<file path="config.mk">
export PLATFORM = ihp-sg13g2
export DESIGN_NAME = gcn_readout_sequencer
export DESIGN_NICKNAME = d
export VERILOG_FILES = /design/src/rtl/gcn_readout_sequencer.sv
export SDC_FILE = /design/constraint.sdc
export NUM_CORES = 1
export LEC_CHECK = 0
export ABC_CLOCK_PERIOD_IN_PS = 2600
export BUFFER_PORTS_ARGS = -buffer_cell sg13g2_buf_2
export CORE_MARGIN = 24
export CORE_UTILIZATION = 58
export DETAILED_ROUTE_END_ITERATION = 12
export PLACE_DENSITY = 0.93
export SYNTH_ARGS = -nofsm -noshare
export SYNTH_HDL_FRONTEND = slang
export SYNTH_SLANG_ARGS = --single-unit
</file>
<file path="constraint.sdc">
create_clock -name clk -period 2.6 [get_ports clk]
set_input_delay 0.26 -clock clk [delete_from_list [all_inputs] [get_ports clk]]
set_output_delay 0.26 -clock clk [all_outputs]
set_load 0.01 [all_outputs]
</file>
<file path="src/rtl/gcn_readout_sequencer.sv">
// Readout sequencer: kicks Combination, waits for done_comb to rise, then
// walks FM_WM_ADJ rows and publishes a per-node argmax.
// Ports: clk, reset (async, active-high), go, done_comb, fm_wm_adj_row_in ->
//   start, read_argmax, max_addi_answer, busy, done, error.
module gcn_readout_sequencer #(
  parameter int NUM_OF_NODES      = 6,
  parameter int WEIGHT_COLS       = 3,
  parameter int DOT_PROD_WIDTH    = 16,
  parameter int COO_BW            = $clog2(NUM_OF_NODES),
  parameter int MAX_ADDRESS_WIDTH = $clog2(WEIGHT_COLS),
  parameter int READ_LATENCY      = 0,
  parameter bit SIGNED_CMP        = 1'b0,
  parameter int TIMEOUT_CYCLES    = 4096
) (
  input  logic clk,
  input  logic reset,
  input  logic go,
  input  logic done_comb,
  input  logic [WEIGHT_COLS-1:0][DOT_PROD_WIDTH-1:0] fm_wm_adj_row_in,
  output logic start,
  output logic [COO_BW-1:0] read_argmax,
  output logic [NUM_OF_NODES-1:0][MAX_ADDRESS_WIDTH-1:0] max_addi_answer,
  output logic busy,
  output logic done,
  output logic error
);

  localparam int WC_W =
    (READ_LATENCY > 0) ? $clog2(READ_LATENCY + 1) : 1;
  localparam int WD_W = $clog2(TIMEOUT_CYCLES + 1);

  typedef enum logic [2:0] {
    IDLE, KICK, WAIT_COMB, READ, DONE
  } state_t;

  state_t state_q, state_d;
  logic [COO_BW-1:0] row_q, row_d;
  logic [COO_BW-1:0] ra_q, ra_d;
  logic [WC_W-1:0] wc_q, wc_d;
  logic [WD_W-1:0] wd_q, wd_d;
  logic [NUM_OF_NODES-1:0][MAX_ADDRESS_WIDTH-1:0] ans_q, ans_d;
  logic done_q, done_d;
  logic err_q, err_d;
  logic comb_prev_q;
  logic comb_rise;

  logic [MAX_ADDRESS_WIDTH-1:0] best_idx;
  logic [DOT_PROD_WIDTH-1:0] best_val;

  function automatic logic gt(
    input logic [DOT_PROD_WIDTH-1:0] a,
    input logic [DOT_PROD_WIDTH-1:0] b
  );
    if (SIGNED_CMP) return $signed(a) > $signed(b);
    else return a > b;
  endfunction

  // Strict greater-than keeps the lowest index on ties.
  always_comb begin
    best_idx = '0;
    best_val = fm_wm_adj_row_in[0];
    for (int i = 1; i < WEIGHT_COLS; i++) begin
      if (gt(fm_wm_adj_row_in[i], best_val)) begin
        best_val = fm_wm_adj_row_in[i];
        best_idx = MAX_ADDRESS_WIDTH'(i);
      end
    end
  end

  // A level left high from a previous run must not count.
  assign comb_rise = done_comb & ~comb_prev_q;

  always_comb begin
    state_d = state_q;
    row_d   = row_q;
    ra_d    = ra_q;
    wc_d    = wc_q;
    wd_d    = wd_q;
    ans_d   = ans_q;
    err_d   = err_q;
    unique case (state_q)
      IDLE, DONE: begin
        if (go) begin
          state_d = KICK;
          ans_d   = '0;
          err_d   = 1'b0;
        end
      end
      KICK: begin
        row_d   = '0;
        wc_d    = '0;
        wd_d    = '0;
        state_d = WAIT_COMB;
      end
      WAIT_COMB: begin
        if (comb_rise) begin
          state_d = READ;
          ra_d    = row_q;
        end else if (wd_q == WD_W'(TIMEOUT_CYCLES - 1)) begin
          state_d = DONE;
          err_d   = 1'b1;
        end else begin
          wd_d = wd_q + WD_W'(1);
        end
      end
      READ: begin
        if (wc_q == WC_W'(READ_LATENCY)) begin
          ans_d[row_q] = best_idx;
          wc_d = '0;
          if (row_q == COO_BW'(NUM_OF_NODES - 1)) begin
            state_d = DONE;
          end else begin
            row_d = row_q + COO_BW'(1);
            ra_d  = row_q + COO_BW'(1);
          end
        end else begin
          wc_d = wc_q + WC_W'(1);
        end
      end
      default: state_d = IDLE;
    endcase
    done_d = (state_d == DONE);
  end

  always_ff @(posedge clk or posedge reset) begin
    if (reset) begin
      state_q     <= IDLE;
      row_q       <= '0;
      ra_q        <= '0;
      wc_q        <= '0;
      wd_q        <= '0;
      ans_q       <= '0;
      done_q      <= 1'b0;
      err_q       <= 1'b0;
      comb_prev_q <= 1'b0;
    end else begin
      state_q     <= state_d;
      row_q       <= row_d;
      ra_q        <= ra_d;
      wc_q        <= wc_d;
      wd_q        <= wd_d;
      ans_q       <= ans_d;
      done_q      <= done_d;
      err_q       <= err_d;
      comb_prev_q <= done_comb;
    end
  end

  assign start           = (state_q == KICK);
  assign busy            = (state_q == KICK) ||
                           (state_q == WAIT_COMB) ||
                           (state_q == READ);
  assign read_argmax     = ra_q;
  assign max_addi_answer = ans_q;
  assign done            = done_q;
  assign error           = err_q;

endmodule

</file>
==> impl_results.md, run 1 <==
- Status: finished, final reports clean
- Power, Total: 2.12 mW
- Worst Reg-to-Reg Cells: 13
- Largest cells by area after synthesis: dfrbpq_1 29%, o21ai_1 9.9%, nor2_1 5.1%, nand2_1 5.0%, a21oi_1 4.6%
- Chip Height: 150 um
- PwrDens: 311 mW/mm2
- Fraction of layout cells with a size suffix above 1: 0.171
- Top Metal Used: Metal5
- Relative slew slack: 0.849
- Tap cells: 0
- Initial antenna violation count: 0
- Final Max Tran Viols: 0
- Worst Setup SP: fm_wm_adj_row_in[30]
- Setup Buffers After CTS: 0
- CP startpoint kind: input port
- Int Pwr: 1.46 mW
- WL Metal4: 836 um
- CP Data Required Time: 2.70 ns
- Post-synth top area cell: dfrbpq_1
- Final setup viols: 0
- Clk root buf: buf_4
- Worst setup EP type: flip-flop
- Post-synth top area share: 0.291
- Drt drc: 0
- I/O pin total: 71
- Core Util, Final: 0.678
- Initial Util: 0.604
- Synthesized area per cell: 12.6 um2
- Crit path time final: 2.36 ns
- DRT Pass-1 Iters: 5
- Share of the yosys chip area belonging to registers: 0.291
- Final wirelength: 13600 um
- Clk buf depth: 2
- I/O Buffers: 70
- Vias in the first global route: 3586
- Yosys reg bits: 36
- Site Rows: 26
- DR iter-0 viols: 383
- Clock group share of total power: 0.121
- Non-filler cells, final: 562
- Max-fanout violation count: 0
- P_leak: 239 nW
- # nets final: 612
- Placed insts: 549
- FF-to-FF End: wd_q[8]$_DFFE_PP0P_
- CP arrival: 2.46 ns
- TNS Setup: 0 ns
- Synth cell types: 36
- Placer Congestion: 0.551
- ANT cells: 0
- Setup ws final: 0.236 ns
- P_sw: 665 uW
- Cts repair resizes: 0
- Final hold violations: 0
- H-Tree Depth: 3
- Worst Skew: 0.00355 ns
- CTS sink count: 36
- CTS tree: done
- Largest net degree at the start of global routing: 9
- CP endpoint: max_addi_answer[6]$_DFFE_PP0P_
- Final period utilization: 0.909
- Vias/cell: 6.69
- Via Count: 3762
- Worst slack, placed: 0.0520 ns
- Crit Path Class: input port to flip-flop
- Routed len/inst: 24.2 um
- Ys flop type: dfrbpq_1
- Worst VDD drop: 5550 uV
- Global-route usage over all layers: 0.0825
- Routed Metal3 length: 5770 um
- Crit path max fanout: 7
- Logic pwr share: 0.365
- DRT Metal2 WL: 6990 um
- Detailed placement HPWL: 11400 um
- Max Clock Freq: 0.423 GHz
- Width of the die: 150 um
- Worst hold path type: input port to flip-flop
- Worst r2r src: wd_q[1]$_DFFE_PP0P_
- R2R Setup Slk: 0.41 ns
- Clock transition at path regs: 0.04 ns
- Max Cap Violations: 0
- Number of CTS-inserted buffers: 9
- Syn Nets: 535
- Cells after synthesis: 483
- Worst-Margin Slew: 0.378 ns
- Core Region: 0.0100 mm2
- Clk Latency, worst-skew pair: 0.22 ns
- Mapped cell area: 0.00607 mm2
- GRT overflow: 0
- RSZ-0062 raised after global routing: no
- ANT nets after route: 0
- Sequential Power Share: 0.514
- First-pass GRT wire length: 21600 um
- Yosys warnings: 1
- DIE AREA: 0.0226 mm2
- Area growth from synthesis to layout: 12.3%
- Sw Ratio: 0.314
- Hold buffers post-CTS: 0
[sequential cells by signal, summed over array words and instances (netlist names)]
register and cells:
error 1, wd_q 13, max_addi_answer 12, state_q 2, comb_prev_q 1, read_argmax 3, row_q 3, done 1
[layer usage]
layer / up-vias / GRT usage
Metal5: - / 0
Metal3: 187 / 0.122
Metal1: 1886 / -
Metal2: 1684 / 0.216
Metal4: 5 / 0.00310
[worst min-delay path by stage]
stage	endpoint	cells past startpoint	slack, ns	startpoint
after floorplan	wd_q[12]$_DFFE_PP0P_	1	0.27	wd_q[12]$_DFFE_PP0P_
after global placement	wd_q[5]$_DFFE_PP0P_	1	0.28	wd_q[5]$_DFFE_PP0P_
after detailed placement	wd_q[5]$_DFFE_PP0P_	1	0.29	wd_q[5]$_DFFE_PP0P_
after CTS	comb_prev_q$_DFF_PP0_	1	0.11	done_comb
after global routing	comb_prev_q$_DFF_PP0_	1	0.1	done_comb
final	comb_prev_q$_DFF_PP0_	1	0.13	done_comb
[power by group through the flow]
stage | clock network, mW | logic [mW] | registers, mW
final | 0.257 | 0.774 | 1.09
after global routing | 0.288 | 0.864 | 1.11
after CTS | 0.261 | 0.773 | 1.09
after global placement | 0 | 0.742 | 1.09
after floorplan | 0 | 0.526 | 1.08
after detailed placement | 0 | 0.764 | 1.10
[logic make-up after synthesis]
family                    share of synthesized area
muxes                                        0.0299
buffers and inverters                        0.0637
and+or+nand+nor                               0.339
xor gates and xnor gates                     0.0598
AOI/OAI and AO/OA                             0.218
DFF                                           0.291
[Yosys cell counts (4+ instances only)]
cell type and number:
a21o_1 9, a21oi_1 31, a221oi_1 10, a22oi_1 14, and2_1 14, and4_1 7
buf_1 16, buf_2 8, dfrbpq_1 36, inv_1 31, mux2_1 10, nand2_1 42
nand2b_1 18, nand3_1 26, nand4_1 13, nor2_1 43, nor2b_1 15, nor3_1 14
nor4_1 6, nor4_2 4, o21ai_1 66, or2_1 5, xnor2_1 10, xor2_1 15
[through the flow]
stage	hold WS (ns)	area [um2]
floorplan	0.269	6070
global placement	0.284	6660
detailed placement	0.287	6660
CTS	0.115	6820
global route	0.0951	6820
finish	0.126	6820
[area by class of cell]
class,count,area (um2)
multi-input combinational,390,3920
clock inverter,4,21.8
inverter,31,169
clock buffer,9,131
sequential,36,1760
fill,512,3230
timing repair buffer,92,811
[placed cells by master, fill, tap and decap left out, drive strengths merged]
cell	count
buf	101
o21ai	66
nor2	45
nand2	44
dfrbpq	36
inv	35
a21oi	33
nand3	26
nand2b	19
nor3	16
nor2b	15
xor2	15
a22oi	14
and2	14
nand4	13
xnor2	10
a221oi	10
mux2	10
nor4	10
a21o	9
and4	7
or2	5
and3	4
nand3b	2
or3	2
or4	1
[critical path, cell delays in order]
cell     delay, ns
buf_2         0.08
xor2_1        0.11
nor4_2        0.30
and4_1        0.24
nor3_2        0.09
a22oi_1       0.11
nand4_1       0.36
nor4_1        0.23
o21ai_1       0.11
nand3_1       0.08
nand4_1       0.29
nand3_1       0.12
o21ai_1       0.07
Power figures use the tool's default switching activity.
==> inputs of run 2 (changes only) <==
CORE_UTILIZATION = 40   (was 58)
PLACE_DENSITY = 0.7   (was 0.93)
==> impl_results.md, run 2 (synthesized netlist as in run 1, its figures left out) <==
- Status: finished, final reports clean (unchanged)
- Core Util, Final: 0.475 (was 0.678)
- Detailed placement HPWL: 11600 um (was 11400 um)
- Placer Congestion: 0.568 (was 0.551)
- DR iter-0 viols: 191 (was 383)
- Largest net degree at the start of global routing: 9 (unchanged)
- Final Max Tran Viols: 0 (unchanged)
- Clk buf depth: 2 (unchanged)
- Worst VDD drop: 12200 uV (was 5550 uV)
- Vias/cell: 6.45 (was 6.69)
- Worst Skew: 0.00196 ns (was 0.00355 ns)
- CTS sink count: 36 (unchanged)
- Tap cells: 0 (unchanged)
- Cts repair resizes: 0 (unchanged)
- Final setup viols: 0 (unchanged)
- Crit Path Class: input port to flip-flop (unchanged)
- Max Clock Freq: 0.420 GHz (was 0.423 GHz)
- Clock group share of total power: 0.121 (about the same)
- CP Data Required Time: 2.70 ns (about the same)
- CP startpoint kind: input port (unchanged)
- Max-fanout violation count: 0 (unchanged)
- Most common cell after layout, fill and taps aside: buf_2 (unchanged)
- Reg with most FFs: wd_q (unchanged)
- CTS tree: done (unchanged)
- First-pass GRT wire length: 21900 um (was 21600 um)
- Site Rows: 31 (was 26)
- Crit-path slowest cell: nor4_2 (was nand4_1)
- Most frequent cells in the layout: 72 x buf_2, 66 x o21ai_1, 43 x nor2_1, 42 x nand2_1, 36 x dfrbpq_1 (was 70 x buf_2, 66 x o21ai_1, 43 x nor2_1, 42 x nand2_1, 36 x dfrbpq_1)
- Via Count: 3647 (was 3762)
- P_sw: 664 uW (was 665 uW)
- DRT Pass-1 Iters: 4 (was 5)
- ANT cells: 0 (unchanged)
- Drt drc: 0 (unchanged)
- Non-filler cells, final: 565 (was 562)
- Width of the die: 171 um (was 150 um)
- Vias in the first global route: 3685 (was 3586)
- Crit path max fanout: 7 (unchanged)
- Area growth from synthesis to layout: 12.6% (was 12.3%)
- Clock transition at path regs: 0.04 ns (about the same)
- Hold buffers post-CTS: 0 (unchanged)
- Fraction of layout cells with a size suffix above 1: 0.173 (was 0.171)
- Sw Ratio: 0.313 (was 0.314)
- H-Tree Depth: 3 (unchanged)
- CP max stage delay: 0.28 ns (was 0.36 ns)
- I/O Buffers: 70 (unchanged)
- Logic pwr share: 0.367 (was 0.365)
- DIE AREA: 0.0293 mm2 (was 0.0226 mm2)
- Sequential Power Share: 0.513 (was 0.514)
- Multi-input gate area: 0.00392 mm2 (unchanged)
- Chip Height: 171 um (was 150 um)
- # nets final: 615 (was 612)
- FF/Latch Area: 0.00176 mm2 (unchanged)
- Final period utilization: 0.916 (was 0.909)
- DRT Metal2 WL: 6800 um (was 6990 um)
- Number of CTS-inserted buffers: 9 (unchanged)
- Final wirelength: 13800 um (was 13600 um)
- PwrDens: 310 mW/mm2 (was 311 mW/mm2)
- Max reg flops: 13 (unchanged)
- Final hold violations: 0 (unchanged)
- CP arrival: 2.48 ns (was 2.46 ns)
- Clk root buf: buf_4 (unchanged)
- I/O pin total: 71 (unchanged)
- Initial antenna violation count: 0 (unchanged)
- GRT overflow: 0 (unchanged)
- Worst path cell trace: buf_2 > xor2_1 > nor4_2 > nand2_2 > nor2_2 > o21ai_1 > buf_1 > nand3_1 > a21o_1 > nand4_1 > nor4_2 > and4_1 > buf_2 > a22oi_1 > o21ai_1 (was buf_2 > xor2_1 > nor4_2 > and4_1 > nor3_2 > a22oi_1 > nand4_1 > nor4_1 > o21ai_1 > nand3_1 > nand4_1 > nand3_1 > o21ai_1)
- RSZ-0062 raised after global routing: no (unchanged)
- Routed Metal3 length: 6570 um (was 5770 um)
- Global-route usage over all layers: 0.0640 (was 0.0825)
- Filler cell count: 903 (was 512)
- Worst-Margin Slew: 0.352 ns (was 0.378 ns)
- Initial Util: 0.422 (was 0.604)
- Max Cap Violations: 0 (unchanged)
- Worst hold path type: input port to flip-flop (unchanged)
- TNS Setup: 0 ns (unchanged)
- Clk Latency, worst-skew pair: 0.22 ns (about the same)
- Int Pwr: 1.46 mW (about the same)
- Core Region: 0.0144 mm2 (was 0.0100 mm2)
- Routed len/inst: 24.5 um (was 24.2 um)
- Relative slew slack: 0.860 (was 0.849)
- ANT nets after route: 0 (unchanged)
- Worst setup EP type: flip-flop (unchanged)
- Crit path time final: 2.38 ns (was 2.36 ns)
- Worst Hold Slack: 0.126 ns (about the same)
- P_leak: 497 nW (was 239 nW)
- Placed insts: 551 (was 549)
- WL Metal4: 470 um (was 836 um)
==> run 2: power groups by stage <==
stage	combinational (mW)	clock [mW]	sequential, mW
finish	0.777	0.256	1.09
global route	0.876	0.282	1.11
CTS	0.781	0.263	1.09
detailed placement	0.777	0	1.10
global placement	0.761	0	1.09
floorplan	0.526	0	1.08
==> run 2: layout make-up <==
type / instances / area share
clock buffer: 9 / 0.0191
timing repair buffer: 95 / 0.121
inverter: 31 / 0.0247
clock inverter: 4 / 0.00319
sequential: 36 / 0.258
multi-input combinational: 390 / 0.574
==> run 2: through the flow <==
stage          worst slack (ns)  power (mW)  cell area, um2
2_1_floorplan             0.444        1.61            6070
3_3_place_gp             0.0875        1.85            6670
3_5_place_dp             0.0289        1.87            6670
4_1_cts                   0.265        2.13            6820
5_1_grt                  0.0326        2.27            6830
6_report                  0.218        2.12            6830
==> run 2: worst max-delay path: cells and delay by family <==
family	cells	cell delay [ns]
AO/OA/AOI/OAI	4	0.34
XOR/XNOR	1	0.14
buffers and inverters	3	0.38
AND/OR/NAND/NOR	7	1.35
==> run 2: final timing paths <==
kind                                 startpoint                              end  slack, ns  cells after the start
max reg2reg                 wd_q[1]$_DFFE_PP0P_              wd_q[8]$_DFFE_PP0P_       0.47                     13
min reg2reg                wd_q[12]$_DFFE_PP0P_             wd_q[12]$_DFFE_PP0P_       0.29                      1
min in group asynchronous                 reset              wd_q[9]$_DFFE_PP0P_       0.36                      2
max in group asynchronous                 reset  max_addi_answer[11]$_DFFE_PP0P_       1.61                      5
min                                   done_comb            comb_prev_q$_DFF_PP0_       0.13                      1
max                        fm_wm_adj_row_in[11]   max_addi_answer[6]$_DFFE_PP0P_       0.22                     15
==> run 2: repair_timing <==
item / in CTS / in global routing
setup buffers: 0 / 1
endpoints found under the hold margin: 0 / 0
endpoints found under the setup margin: 0 / 3
==> run 2: routing by layer <==
layer   GRT usage  part of all wire
Metal4    0.00216             0.034
Metal2      0.151              0.49
Metal5          0                 0
Metal3      0.108              0.47
